[src/rtl/crossbar_pkg.sv]
// Shared types and constants for the 2x2 crossbar arbiter.
//   xbar_state_t : per-output lock state
//   SEL_IN*      : crossbar select encoding (which input feeds an output)
//   DEST_OUT*    : destination encoding carried on in*_dest
package crossbar_pkg;

    typedef enum logic [1:0] {
        IDLE     = 2'd0,
        LOCK_IN1 = 2'd1,
        LOCK_IN2 = 2'd2
    } xbar_state_t;

    localparam logic SEL_IN1   = 1'b0;
    localparam logic SEL_IN2   = 1'b1;

    localparam logic DEST_OUT1 = 1'b0;
    localparam logic DEST_OUT2 = 1'b1;

endpackage

[src/rtl/crossbar_out_arbiter.sv]
// Per-output arbiter: lock FSM, round-robin pointer and output beat register.
//
//   state    | meaning
//   ---------+----------------------------------------------------------
//   IDLE     | no owner; grant a candidate input at the next edge
//   LOCK_IN1 | output owned by in1 until its last beat is accepted
//   LOCK_IN2 | output owned by in2 until its last beat is accepted
//
// Ports:
//   clk, rst_n          clock, async active-low reset
//   req_valid/req_dest  raw valid and destination of both inputs (bit0 = in1)
//   excl                inputs locked by the other output, never candidates here
//   beat_valid/data/last  owner's beat, muxed by sel at the top level
//   out_ready           downstream accepts the registered beat
//   lock                one-hot owner (bit0 = in1, bit1 = in2)
//   accept              output register can take a beat this cycle
//   sel, busy           crossbar select, output locked
//   out_valid/data/last registered beat toward downstream
module crossbar_out_arbiter
    import crossbar_pkg::*;
#(
    parameter int   DATA_W = 8,
    parameter logic OUT_ID = DEST_OUT1
) (
    input  logic              clk,
    input  logic              rst_n,
    input  logic [1:0]        req_valid,
    input  logic [1:0]        req_dest,
    input  logic [1:0]        excl,
    input  logic              beat_valid,
    input  logic [DATA_W-1:0] beat_data,
    input  logic              beat_last,
    input  logic              out_ready,
    output logic [1:0]        lock,
    output logic              accept,
    output logic              sel,
    output logic              busy,
    output logic              out_valid,
    output logic [DATA_W-1:0] out_data,
    output logic              out_last
);

    xbar_state_t state;
    logic        rr;
    logic [1:0]  cand;
    logic        fire;

    assign cand[0] = req_valid[0] && (req_dest[0] == OUT_ID) && !excl[0];
    assign cand[1] = req_valid[1] && (req_dest[1] == OUT_ID) && !excl[1];

    assign accept = !out_valid || out_ready;
    assign busy   = (state != IDLE);
    assign lock   = {state == LOCK_IN2, state == LOCK_IN1};
    // sel always names the owner while locked, so beat_valid is the owner's valid.
    assign fire   = busy && accept && beat_valid;

    always_ff @(posedge clk or negedge rst_n) begin
        if (!rst_n) begin
            state <= IDLE;
            rr    <= 1'b0;
            sel   <= SEL_IN1;
        end else begin
            case (state)
                IDLE: begin
                    if (cand == 2'b11) begin
                        // Contested: rr=0 favours in1; flip so the loser wins next time.
                        state <= rr ? LOCK_IN2 : LOCK_IN1;
                        sel   <= rr ? SEL_IN2 : SEL_IN1;
                        rr    <= !rr;
                    end else if (cand[0]) begin
                        state <= LOCK_IN1;
                        sel   <= SEL_IN1;
                    end else if (cand[1]) begin
                        state <= LOCK_IN2;
                        sel   <= SEL_IN2;
                    end
                end
                LOCK_IN1, LOCK_IN2: begin
                    if (fire && beat_last) begin
                        state <= IDLE;
                    end
                end
                default: state <= IDLE;
            endcase
        end
    end

    always_ff @(posedge clk or negedge rst_n) begin
        if (!rst_n) begin
            out_valid <= 1'b0;
            out_data  <= '0;
            out_last  <= 1'b0;
        end else if (fire) begin
            out_valid <= 1'b1;
            out_data  <= beat_data;
            out_last  <= beat_last;
        end else if (out_ready) begin
            out_valid <= 1'b0;
        end
    end

endmodule

[src/rtl/crossbar_arbiter.sv]
// 2x2 crossbar sequencing controller. Two input ports carry valid/ready
// bursts with a destination bit; each output is locked to one input for a
// whole burst, with round-robin on contention, and registers one beat.
//
// Ports:
//   clk, rst_n                        clock, async active-low reset
//   in{1,2}_valid/data/dest/last      upstream beats (dest 0 = out1, 1 = out2)
//   in{1,2}_ready                     upstream beat accepted when valid && ready
//   out{1,2}_valid/data/last          registered beats toward downstream
//   out{1,2}_ready                    downstream accepts
//   sel1, sel2                        crossbar select (0 = in1, 1 = in2)
//   busy1, busy2                      output currently locked
module crossbar_arbiter
    import crossbar_pkg::*;
#(
    parameter int DATA_W = 8
) (
    input  logic              clk,
    input  logic              rst_n,
    input  logic              in1_valid,
    input  logic [DATA_W-1:0] in1_data,
    input  logic              in1_dest,
    input  logic              in1_last,
    output logic              in1_ready,
    input  logic              in2_valid,
    input  logic [DATA_W-1:0] in2_data,
    input  logic              in2_dest,
    input  logic              in2_last,
    output logic              in2_ready,
    output logic              out1_valid,
    output logic [DATA_W-1:0] out1_data,
    output logic              out1_last,
    input  logic              out1_ready,
    output logic              out2_valid,
    output logic [DATA_W-1:0] out2_data,
    output logic              out2_last,
    input  logic              out2_ready,
    output logic              sel1,
    output logic              sel2,
    output logic              busy1,
    output logic              busy2
);

    logic [1:0]        req_valid;
    logic [1:0]        req_dest;
    logic [1:0]        lock1, lock2;
    logic              accept1, accept2;
    logic              bvalid1, bvalid2;
    logic [DATA_W-1:0] bdata1, bdata2;
    logic              blast1, blast2;

    assign req_valid = {in2_valid, in1_valid};
    assign req_dest  = {in2_dest, in1_dest};

    assign bvalid1 = (sel1 == SEL_IN2) ? in2_valid : in1_valid;
    assign bdata1  = (sel1 == SEL_IN2) ? in2_data  : in1_data;
    assign blast1  = (sel1 == SEL_IN2) ? in2_last  : in1_last;
    assign bvalid2 = (sel2 == SEL_IN2) ? in2_valid : in1_valid;
    assign bdata2  = (sel2 == SEL_IN2) ? in2_data  : in1_data;
    assign blast2  = (sel2 == SEL_IN2) ? in2_last  : in1_last;

    // Ready depends only on lock state and the output register, never on valid.
    assign in1_ready = (lock1[0] && accept1) || (lock2[0] && accept2);
    assign in2_ready = (lock1[1] && accept1) || (lock2[1] && accept2);

    crossbar_out_arbiter #(.DATA_W(DATA_W), .OUT_ID(DEST_OUT1)) u_arb1 (
        .clk        (clk),
        .rst_n      (rst_n),
        .req_valid  (req_valid),
        .req_dest   (req_dest),
        .excl       (lock2),
        .beat_valid (bvalid1),
        .beat_data  (bdata1),
        .beat_last  (blast1),
        .out_ready  (out1_ready),
        .lock       (lock1),
        .accept     (accept1),
        .sel        (sel1),
        .busy       (busy1),
        .out_valid  (out1_valid),
        .out_data   (out1_data),
        .out_last   (out1_last)
    );

    crossbar_out_arbiter #(.DATA_W(DATA_W), .OUT_ID(DEST_OUT2)) u_arb2 (
        .clk        (clk),
        .rst_n      (rst_n),
        .req_valid  (req_valid),
        .req_dest   (req_dest),
        .excl       (lock1),
        .beat_valid (bvalid2),
        .beat_data  (bdata2),
        .beat_last  (blast2),
        .out_ready  (out2_ready),
        .lock       (lock2),
        .accept     (accept2),
        .sel        (sel2),
        .busy       (busy2),
        .out_valid  (out2_valid),
        .out_data   (out2_data),
        .out_last   (out2_last)
    );

endmodule

[config.mk]
export PLATFORM = asap7
export DESIGN_NAME = crossbar_arbiter
export DESIGN_NICKNAME = d
export VERILOG_FILES = /design/src/rtl/crossbar_pkg.sv /design/src/rtl/crossbar_out_arbiter.sv /design/src/rtl/crossbar_arbiter.sv
export SDC_FILE = /design/constraint.sdc
export NUM_CORES = 1
export LEC_CHECK = 0
export BUFFER_PORTS_ARGS = -buffer_cell BUFx2_ASAP7_75t_R
export CAP_MARGIN = 10
export CORE_UTILIZATION = 53
export CORNER = BC
export CTS_CLUSTER_SIZE = 25
export DETAILED_ROUTE_END_ITERATION = 10
export GPL_ROUTABILITY_DRIVEN = 0
export HOLD_SLACK_MARGIN = 15.0
export PLACE_DENSITY = 0.81
export SLEW_MARGIN = 20
export SYNTH_ARGS = -nofsm -noshare
export SYNTH_HDL_FRONTEND = slang
export SYNTH_SLANG_ARGS = --single-unit
[constraint.sdc]
# times in ps, capacitances in fF
create_clock -name clk -period 170 [get_ports clk]
set_clock_uncertainty 15 [all_clocks]
set_input_delay 0 -clock clk [delete_from_list [all_inputs] [get_ports clk]]
set_output_delay 0 -clock clk [all_outputs]
set_load 1 [all_outputs]
=== Yosys cells after proc, flatten, opt, wreduce, memory -nomap -nowiden ===
Index checks and enable logic that the tools add are counted.

* Output and inout bits: 26
* Register bits after elaboration: 28
* Input bits: 26
* Word-level logic and storage cells: 100

* Reductions and logical operators: 46
* Equality and inequality tests: 10
* Bitwise operators: 2
* Muxes and demuxes: 30

{| class="wikitable"
|+ Operator list
! cell !! count
|-
| two-way mux 2 bit || 10
|-
| logical AND 1 bit || 18
|-
| two-way mux 1 bit || 16
|-
| two-way mux 8 bit || 2
|-
| AND reduction 2 bit || 6
|-
| == test 2 bit, second input constant || 4
|-
| zero test 1 bit || 8
|-
| inequality test 4 x 1 -> 1 bit, second input constant || 2
|-
| one-hot mux 2 bit (2 select lines) || 2
|-
| nonzero test 2 bit || 4
|-
| nonzero test 3 bit || 2
|-
| == test 2 x 1 -> 1 bit, second input constant || 2
|-
| zero test 2 bit || 2
|-
| logical OR 1 bit || 4
|-
| inequality test 2 x 1 -> 1 bit, second input constant || 2
|-
| OR reduction 2 bit || 2
|-
| NOT 1 bit || 2
|}

=== Logic depth before layout (Yosys ltp) ===
Gate-level depths: netlist of the first run.

* Depth after elaboration: 7
* Gate-level depth with buffers: 6
* Depth with buffers taken out: 4

=== Modules after synthesis ===
From an unflattened synthesis of the first run, not the netlist that was laid out.

* Cells, all modules: 183
* Area, all modules: 24.305 um^2

{| class="wikitable"
|+ By module, submodules not included
! module !! cells each !! sequential area each (um^2) !! instances !! area each (um^2)
|-
| crossbar_out_arbiter at u_arb2 || 68 || 5.307 || 1 || 10.016
|-
| crossbar_out_arbiter at u_arb1 || 69 || 5.307 || 1 || 9.958
|-
| crossbar_arbiter || 46 || 0.000 || 1 || 4.330
|}

=== Worst setup path before layout of the first run ===
OpenSTA, ideal clock, no wires.

* Path type: register to register
* Start: reg u_arb1.state[0]
* End: reg u_arb1.out_data[0]
* Buffers on the path: 1
* Required time: 140.3 ps
* Period minus slack after synthesis: 165.3 ps
* Arrival time: 135.6 ps
* Stages on the path, launching flop included: 6
* Setup time: 14.7 ps
* Setup slack: 4.7 ps
* Cell sequence: DFFASRHQNx1 -> NAND2x2 -> AND2x2 -> BUFx6f -> AO21x1 -> OA21x2

* Longest elaborated chain between the ends: 3

{| class="wikitable"
|+ Ends and longest elaborated chain
! what !! RTL line !! RTL
|-
| start, declared || crossbar_out_arbiter.sv:43 || <nowiki>xbar_state_t state;</nowiki>
|-
| start signal, assigned || crossbar_out_arbiter.sv:67 || <nowiki>state <= rr ? LOCK_IN2 : LOCK_IN1;</nowiki>
|-
| nonzero test 2 bit || crossbar_out_arbiter.sv:52 || <nowiki>assign busy = (state != IDLE);</nowiki>
|-
| via busy1 || crossbar_arbiter.sv:40 || <nowiki>output logic busy1,</nowiki>
|-
| logical AND 1 bit (2 in series) || crossbar_out_arbiter.sv:55 || <nowiki>assign fire = busy && accept && beat_valid;</nowiki>
|-
| end signal, assigned || crossbar_out_arbiter.sv:95 || <nowiki>out_data <= beat_data;</nowiki>
|-
| end, declared || crossbar_out_arbiter.sv:39 || <nowiki>output logic [DATA_W-1:0] out_data,</nowiki>
|}

The timed path passes the listed nets, and every way through them passes these cells.
A chain may end at the register's enable or synchronous reset.

=== Worst setup path in the final report of the first run ===
* Start: reg u_arb1.state[1]
* End: reg u_arb1.out_data[5]

* Longest elaborated chain between the ends: 3

{| class="wikitable"
|+ Ends and longest elaborated chain
! what !! RTL line
|-
| nonzero test 2 bit || crossbar_out_arbiter.sv:52
|-
| logical AND 1 bit (2 in series) || crossbar_out_arbiter.sv:55
|}

Every way passes these cells.

==> flow_summary.yaml, run 1 <==
yosys:
  synth-main-ff-cell: "DFFASRHQNx1"
  synth.distinct_cells: 28
  avgSynthCellArea_um2: 0.134
  synth_seq_area_share_pct: 42.4
  yosys.area.top_type_share_pct: 42.4
  async_flop_share_pct: 100
  synth_area_um2: 25.0
  ys_seq_elements: 28
  yosysTopAreaCell: "DFFASRHQNx1"
  yosys-top-cells-area: "DFFASRHQNx1 42%, AO21x1 14%, AND2x2 8.4%"
  yosysWarnings: 1
  synthesis.instances: 187
floorplan:
  placementRows: 25
  pin_count: 52
  dieHeight_um: 8.87
  die-area_um2: 78.7
  initial_core_util_pct: 54.5
  coreArea_um2: 45.9
  die_w_um: 8.87
sta:
  hold_viol_final: 0
  whs_ps: 19.0
  finalSetupViolations: 18
  period_minus_slack_ps: 178
  fmax_ghz: 5.61
  setup_slack_ps: -8.27
  rsz0062_at_grt: "true"
  worst-slew-pin-transition_ps: 76.3
  drv_slew: 0
  period_share_pct: 105
  maxSlewHeadroom_pct: 76.2
routing:
  dr_total_vias: 2673
  wl_um: 838
  viasPerCell: 6.02
  ant_nets: 0
  wl_per_cell_um: 1.89
  drt_iter0_markers: 48
  drc: 0
  firstDrtPassIters: 4
clock_tree:
  htree_levels: 1
  cts_made_buffers: 3
  ctsRootBufferMaster: "BUFx2"
  clock_sinks: 28
  insertion_delay_ps: 39
  clock_path_buffers: 2
  cts.clk_slew.worst_paths_ps: 35
  cts_tree: "built"
global_route:
  grt_use_m4_pct: 3.12
  grt_max_degree: 23
  grtUsagem2_pct: 23.7
  grt_pass1_vias: 2561
  grtUsageTotal_pct: 12.4
  grt.overflow.total: 0
  top_usage_layer: "M3"
  grt_pass1_wl_mm: 1.22
  grtUsagem3_pct: 29.4
worst_setup_path:
  cp-end-kind: "flop"
  arrival_ps: 192
  crit_chain: "BUFx3, NAND2x2, AND2x4, BUFx6f, AO21x1, OA21x2"
  crit_type: "reg2reg"
  slowest_stage: "DFFASRHQNx1"
  crit_fanout: 5
  cp_data_required_time_ps: 183
  critical-path-max-stage-delay_ps: 56
  critPathLaunchType: "flop"
placed_design:
  port_buffers: 51
  dp_hpwl_um: 414
  dp_slack_ps: 0.313
finish:
  post-route-util_pct: 91.0
  areaGrowthSynthToFinish_pct: 66.8
  diodes: 0
  nets: 421
  layout-drive-gt1-share_pct: 64.7
flow_run:
  drv_cap: 0
pwr:
  p_per_area_nw_per_um2: 48100
  finalPower_mw: 2.01
  p_leak_nw: 22.8
  irDropWorstVdd_mv: 10.7
status:
  violations: "setup timing"
  outcome: "finished, violations left"
min_path:
  hold_class: "in2reg"
registers in the layout, summed over array words and instances, names as in the netlist:
register          cells
u_arb2.rr             1
u_arb1.rr             1
u_arb1.out_data       8
u_arb2.state          2
u_arb2.out_data       8
u_arb1.out_last       1
u_arb2.out_valid      1
u_arb1.state          2
u_arb2.sel            1
u_arb1.sel            1
u_arb1.out_valid      1
u_arb2.out_last       1
cell families (layout without fill, tap and decap cells):
logic type	after synthesis	after routing	synth area share, %
AO/OA/AOI/OAI	72	72	29.0
AND/OR/NAND/NOR	44	46	17.6
buffers and inverters	40	218	9.55
flip-flops	28	28	42.4
XOR/XNOR	2	2	1.28
other	1	28	0.175
cell usage after synthesis (2+ instances only):
library cell,number
AO21x1,39
INVx1,30
DFFASRHQNx1,28
AND2x2,24
OA21x2,17
NAND2x1,9
OA211x2,5
AO21x2,4
BUFx6f,4
NAND2x2,3
AND3x1,2
AO211x2,2
AO32x1,2
BUFx3,2
OR2x2,2
XNOR2x2,2
area by class of cell:
type | count | area (µm²)
flip-flops and latches | 28 | 10.6
multi-input cells | 120 | 12.4
clock buffers | 4 | 0.394
tie cells | 28 | 1.22
fillers | 123 | 4.14
repair buffers | 182 | 14.2
inverters | 32 | 1.47
well taps | 50 | 1.46
what timing repair did:
item | in CTS | in global routing
hold endpoints to repair | 56 | 2
setup buffers | 7 | 5
pin swaps | 21 | 14
resized for setup | 9 | 13
hold buffers | 102 | 1
cloned | 0 | 3
setup endpoints to repair | 14 | 31
final timing paths:
path,slack [ps],start,endpoint,cells after the start
hold reg to reg,33,u_arb1.out_last,u_arb1.out_last,2
min in group asynchronous,20,rst_n,u_arb2.out_data[1],8
hold / removal,19,out1_ready,u_arb1.out_last,7
setup reg to reg,-8,u_arb1.state[1],u_arb1.out_data[5],6
max in group asynchronous,59,rst_n,u_arb2.out_data[5],9
setup / recovery,-8,u_arb1.state[1],u_arb1.out_data[5],6
cell usage in the layout, fill, tap and decap left out, types with 2 or more instances in the layout:
master	instances
AND2x4	3
INVx1	28
BUFx3	25
OA21x2	17
DFFASRHQNx1	28
AND3x1	2
BUFx2	152
OR2x2	2
XNOR2x2	2
NAND2x1	8
NAND2x2	5
BUFx6f	8
AO32x1	2
TIEHIx1	28
INVx2	3
OA211x2	5
AO21x2	4
AO211x2	2
AO21x1	39
AND2x2	23
critical path: cells and delay by family, from the launching register on:
family          cells  cell delay, ps
simple gates        2              29
compound gates      2              31
flops               1              56
buf+inv             2              35
power breakdown:
group / total (mW) / switching, mW / internal [mW] / leakage [nW]
Clock: 0.127 / 0.0759 / 0.0510 / 0.283
Sequential: 0.506 / 0.0703 / 0.436 / 3.34
Combinational: 1.38 / 0.600 / 0.777 / 19.2
metrics by stage:
step,TNS [ps],cells,instance area [µm²]
floorplan,0,214,26.2
global placement,0,323,31.9
detailed placement,0,323,31.9
CTS,-57.4,436,40.7
global route,-142,444,41.8
finish,-83.3,444,41.8
layer usage:
metal	up-vias	share of wire (%)	wire (µm)
M1	995	-	-
M2	1391	28	232
M3	251	55	464
M4	36	14	116
M5	0	3.0	25
M6	0	0	0
M7	-	0	0
Power figures use the tool's default switching activity.
==> inputs of run 2 (changes only) <==
--- a/config.mk
+++ b/config.mk
@@ -14,6 +14,7 @@
 export GPL_ROUTABILITY_DRIVEN = 0
 export HOLD_SLACK_MARGIN = 15.0
 export PLACE_DENSITY = 0.81
+export SKIP_CTS_REPAIR_TIMING = 1
 export SLEW_MARGIN = 20
 export SYNTH_ARGS = -nofsm -noshare
 export SYNTH_HDL_FRONTEND = slang
==> run 2 against run 1 <==
The run still ends with setup timing unresolved. Critical endpoint is now in2_ready. Register-to-register slack better by 4 ps. Hold slack worse by 1.3 ps. Total power is 4.8% lower. Critical path depth is 2 lower.
==> flow_summary.yaml, run 2 (synthesis gave the netlist of run 1 again) <==
min_path:
  hold_class: "in2reg"
status:
  outcome: "finished, violations left"
  violations: "setup timing"
placed_design:
  dp_hpwl_um: 414
  port_buffers: 51
  dp_slack_ps: 0.313
sta:
  maxSlewHeadroom_pct: 71.4
  drv_slew: 0
  finalSetupViolations: 20
  setup-tns-final_ps: -64.3
  setup_slack_ps: -8.57
  fmax_ghz: 5.60
  worst-slew-pin-transition_ps: 91.6
  hold_viol_final: 0
  period_minus_slack_ps: 179
  rsz0062_at_grt: "true"
  period_share_pct: 105
clock_tree:
  clock_path_buffers: 2
  htree_levels: 1
  insertion_delay_ps: 38
  ctsRootBufferMaster: "BUFx2"
  cts.clk_slew.worst_paths_ps: 35
  cts_made_buffers: 3
  clock_sinks: 28
  cts_tree: "built"
flow_run:
  drv_cap: 0
finish:
  areaGrowthSynthToFinish_pct: 62.2
  layout-drive-gt1-share_pct: 63.7
  diodes: 0
  nets: 413
  layout_common_cells: "154 x BUFx2, 39 x AO21x1, 29 x INVx1"
  num-fill-cells: 147
  reg_top3: "u_arb1.out_data x8, u_arb2.out_data x8"
  final_common_cell: "BUFx2"
routing:
  dr_wl_m3_um: 443
  route.m4.wl_um: 123
  wl_um: 823
  wl_per_cell_um: 1.89
  dr_total_vias: 2670
  drt_iter0_markers: 39
  viasPerCell: 6.12
  wirelength_m2_um: 220
  drc: 0
  firstDrtPassIters: 4
  ant_nets: 0
  top_layer: "M5"
global_route:
  grt_pass1_wl_um: 812
  grtUsageTotal_pct: 8.00
  grt_pass1_vias: 1881
  grt_max_degree: 29
  grt.overflow.total: 0
worst_setup_path:
  crit_chain: "INVx1, BUFx3, AO32x1, BUFx3"
  crit_top_cell: "BUFx3"
  arrival_ps: 164
  crit_buf_inv: 3
  path_delay_family: "flip-flops"
  critical-path-max-stage-delay_ps: 60
  cp_data_required_time_ps: 155
  cp-end-kind: "output port"
  crit_fanout: 4
  critPathLaunchType: "flop"
  slowest_stage: "DFFASRHQNx1"
  crit_type: "reg2out"
floorplan:
  coreArea_um2: 45.9
  die_w_um: 8.87
  die-area_um2: 78.7
  pin_count: 52
  dieHeight_um: 8.87
  initial_core_util_pct: 54.5
  placementRows: 25
pwr:
  p_per_area_nw_per_um2: 47100
  p_leak_nw: 21.6
  irDropWorstVdd_mv: 11.1
-- run 2: cell types whose count changed in the layout (fill, tap and decap cells not counted) --
cell,previous run,this run
INVx2,3,2
INVx1,28,29
BUFx6f,8,3
AND2x2,23,24
BUFx3,25,21
AND2x4,3,1
BUFx2,152,154
-- run 2: layer usage --
layer / vias to the layer above / track usage (%)
M1: 979 / -
M2: 1359 / 17.6
M3: 295 / 16.4
M4: 37 / 2.75
M5: 0 / 2.21
M6: 0 / 0
M7: - / 0
-- run 2: path summary, 6_finish.rpt --
check                                      from  slack [ps]  cells after the start            endpoint
worst max-delay path            u_arb1.state[1]          -9                      4           in2_ready
min in group asynchronous                 rst_n          25                      7  u_arb1.out_data[1]
worst min-delay path                  in2_valid          18                      6    u_arb1.out_valid
worst max register to register  u_arb1.state[0]          -4                      6  u_arb1.out_data[4]
max in group asynchronous                 rst_n          66                      8  u_arb1.out_data[7]
worst min register to register  u_arb1.out_last          32                      2     u_arb1.out_last
-- run 2: cell type report --
type	instances	area (µm²)	area share [%]
multi-input combinational	119	12.2	30.0
tap	50	1.46	3.59
clock buffer	4	0.394	0.969
sequential	28	10.6	26.1
tie	28	1.22	3.01
timing repair buffer	175	13.3	32.7
inverter	32	1.46	3.59
-- run 2: worst register-to-register path, stage by stage (launching register included) --
cell	delay, ps
DFFASRHQNx1	49
BUFx3	18
NAND2x2	9
AND2x2	24
BUFx6f	18
AO21x1	17
OA21x2	16
-- run 2: per-stage QoR --
| stage | total power [mW] | hold slack (ps) | util (%) | instances | instance area, µm² |
|---|---|---|---|---|---|
| 3_5_place_dp | 1.59 | 2.00 | 69.5 | 323 | 31.9 |
| 6_report | 1.91 | 17.7 | 88.5 | 436 | 40.6 |
| 4_1_cts | 1.71 | -43.3 | 70.3 | 327 | 32.3 |
| 3_3_place_gp | 1.58 | 2.04 | 69.5 | 323 | 31.9 |
| 5_1_grt | 1.96 | 18.2 | 88.5 | 436 | 40.6 |
| 2_1_floorplan | 1.34 | -31.9 | - | 214 | 26.2 |
-- run 2: report_power, final --
group	internal [mW]	total [mW]	leakage, nW	switching [mW]
combinational	0.701	1.28	18.0	0.575
sequential	0.436	0.510	3.34	0.0740
clock	0.0510	0.126	0.283	0.0747
total	1.19	1.91	21.6	0.724
==> inputs of run 3 (changes only) <==
--- a/config.mk
+++ b/config.mk
@@ -7,13 +7,13 @@
 export LEC_CHECK = 0
 export BUFFER_PORTS_ARGS = -buffer_cell BUFx2_ASAP7_75t_R
 export CAP_MARGIN = 10
-export CORE_UTILIZATION = 53
+export CORE_UTILIZATION = 45
 export CORNER = BC
 export CTS_CLUSTER_SIZE = 25
 export DETAILED_ROUTE_END_ITERATION = 10
 export GPL_ROUTABILITY_DRIVEN = 0
 export HOLD_SLACK_MARGIN = 15.0
-export PLACE_DENSITY = 0.81
+export PLACE_DENSITY = 0.71
 export SKIP_CTS_REPAIR_TIMING = 1
 export SLEW_MARGIN = 20
 export SYNTH_ARGS = -nofsm -noshare
==> constraint.sdc (replaced) <==
# times in ps, capacitances in fF
create_clock -name clk -period 167 [get_ports clk]
set_clock_uncertainty 15 [all_clocks]
set_input_delay 0 -clock clk [delete_from_list [all_inputs] [get_ports clk]]
set_output_delay 0 -clock clk [all_outputs]
set_load 1 [all_outputs]
==> run 3 against run 2 <==
The run still ends with setup timing unresolved. Cell area up 0.22%. Wire length fell by 18%. Sequential power grew 1%. Clock power fell by 22%. Core utilization is 13 points lower. Final cell count increased by 0.46%. Count of clock-buffer cells in the layout is 1 lower. Register-to-register slack worse by 11 ps. Critical path type is now reg2reg. Largest cell class unchanged.
==> flow_summary.yaml, run 3 (synthesis gave the netlist of run 1 again) <==
min_path:
  hold_class: "in2reg"
  hold_end: "u_arb1.sel"
  worstHoldPathCells: 7
  min_from: "in2_dest"
placed_design:
  port_buffers: 51
  dp_slack_ps: -0.605
  dp_hpwl_um: 415
finish:
  areaGrowthSynthToFinish_pct: 62.6
  final_common_cell: "BUFx2"
  layout_common_cells: "153 x BUFx2, 39 x AO21x1, 29 x INVx1"
  post-route-util_pct: 75.5
  nets: 412
  layout-drive-gt1-share_pct: 63.5
  diodes: 0
  reg_top3: "u_arb1.out_data x8, u_arb2.out_data x8"
flow_run:
  drv_cap: 0
floorplan:
  dieHeight_um: 9.46
  die-area_um2: 89.5
  initial_core_util_pct: 46.4
  coreArea_um2: 53.9
  pin_count: 52
  die_w_um: 9.46
  placementRows: 27
sta:
  setup_slack_ps: -15.2
  worst-slew-pin-transition_ps: 90.2
  fmax_ghz: 5.49
  hold_viol_final: 0
  period_minus_slack_ps: 182
  finalSetupViolations: 23
  setup-tns-final_ps: -83.8
  rsz0062_at_grt: "true"
  drv_slew: 0
  whs_ps: 19.1
  period_share_pct: 109
  maxSlewHeadroom_pct: 71.8
worst_setup_path:
  r2r-end: "u_arb2.sel"
  cp_data_required_time_ps: 176
  cp-end-kind: "flop"
  r2r-start: "u_arb1.state[0]"
  crit_type: "reg2reg"
  crit_fanout: 4
  arrival_ps: 191
  regToRegSetupSlack_ps: -15
  critPathLaunchType: "flop"
  r2r_cells: 6
pwr:
  irDropWorstVdd_mv: 11.1
  p_leak_nw: 21.8
  finalPower_mw: 1.91
  p_per_area_nw_per_um2: 46800
clock_tree:
  cts_made_buffers: 3
  clock_path_buffers: 2
  ctsRootBufferMaster: "BUFx2"
  clock_sinks: 28
  htree_levels: 1
  cts.clk_slew.worst_paths_ps: 34
  cts_tree: "built"
  insertion_delay_ps: 38
routing:
  drt_iter0_markers: 39
  route.m4.wl_um: 67
  dr_wl_m3_um: 360
  dr_total_vias: 2472
  firstDrtPassIters: 4
  ant_nets: 0
  drc: 0
  wl_per_cell_um: 1.55
  viasPerCell: 5.64
  top_layer: "M5"
  wirelength_m2_um: 228
  wl_um: 677
global_route:
  grt_pass1_wl_um: 822
  grt_pass1_vias: 1898
  grtUsageTotal_pct: 7.17
  grt_max_degree: 29
  grt.overflow.total: 0
status:
  violations: "setup timing"
  outcome: "finished, violations left"
## run 3: changes by cell type in the layout (fill, tap and decap cells not counted), sizes merged
cell  change
BUF       -2
## run 3: worst max path at each step
stage | to | start | cells after the start
after global placement | u_arb1.out_data[0] | u_arb1.sel | 5
after detailed placement | u_arb1.out_data[1] | u_arb1.sel | 5
after global routing | u_arb2.sel | u_arb1.state[0] | 6
after floorplan | u_arb1.out_data[0] | u_arb1.state[0] | 5
after CTS | in1_ready | u_arb1.state[0] | 5
final | u_arb2.sel | u_arb1.state[0] | 6
## run 3: stage by stage
| step | instance area, µm² | instances |
|---|---|---|
| 2_1_floorplan | 26.2 | 214 |
| 5_1_grt | 40.7 | 438 |
| 6_report | 40.7 | 438 |
| 4_1_cts | 32.5 | 331 |
| 3_3_place_gp | 32.2 | 328 |
| 3_5_place_dp | 32.2 | 328 |
## run 3: power breakdown
part           internal [mW]  total (mW)  switching (mW)
clock network         0.0248      0.0981          0.0733
registers              0.444       0.515          0.0711
logic                  0.736        1.29           0.556
## run 3: area by class of cell
| cell class | count | area [µm²] |
|---|---|---|
| Timing Repair Buffer | 174 | 13.4 |
| Fill cell | 256 | 13.2 |
| Multi-Input combinational cell | 119 | 12.3 |
| Sequential cell | 28 | 10.6 |
| Tap cell | 54 | 1.57 |
| Inverter | 32 | 1.47 |
| Tie cell | 28 | 1.22 |
| Clock buffer | 3 | 0.219 |
## run 3: layer usage
| layer | track usage (%) | vias up |
|---|---|---|
| M1 | - | 975 |
| M2 | 16.2 | 1312 |
| M3 | 14.2 | 158 |
| M4 | 2.36 | 27 |
| M5 | 2.17 | 0 |
| M6 | 0 | 0 |
| M7 | 0 | - |
## run 3: worst max-delay path, cell delays in order (launching register included)
cell and delay (ps):
DFFASRHQNx1 56, BUFx6f 19, BUFx3 14, OA211x2 25
BUFx3 15, AO21x1 16, NAND2x1 8
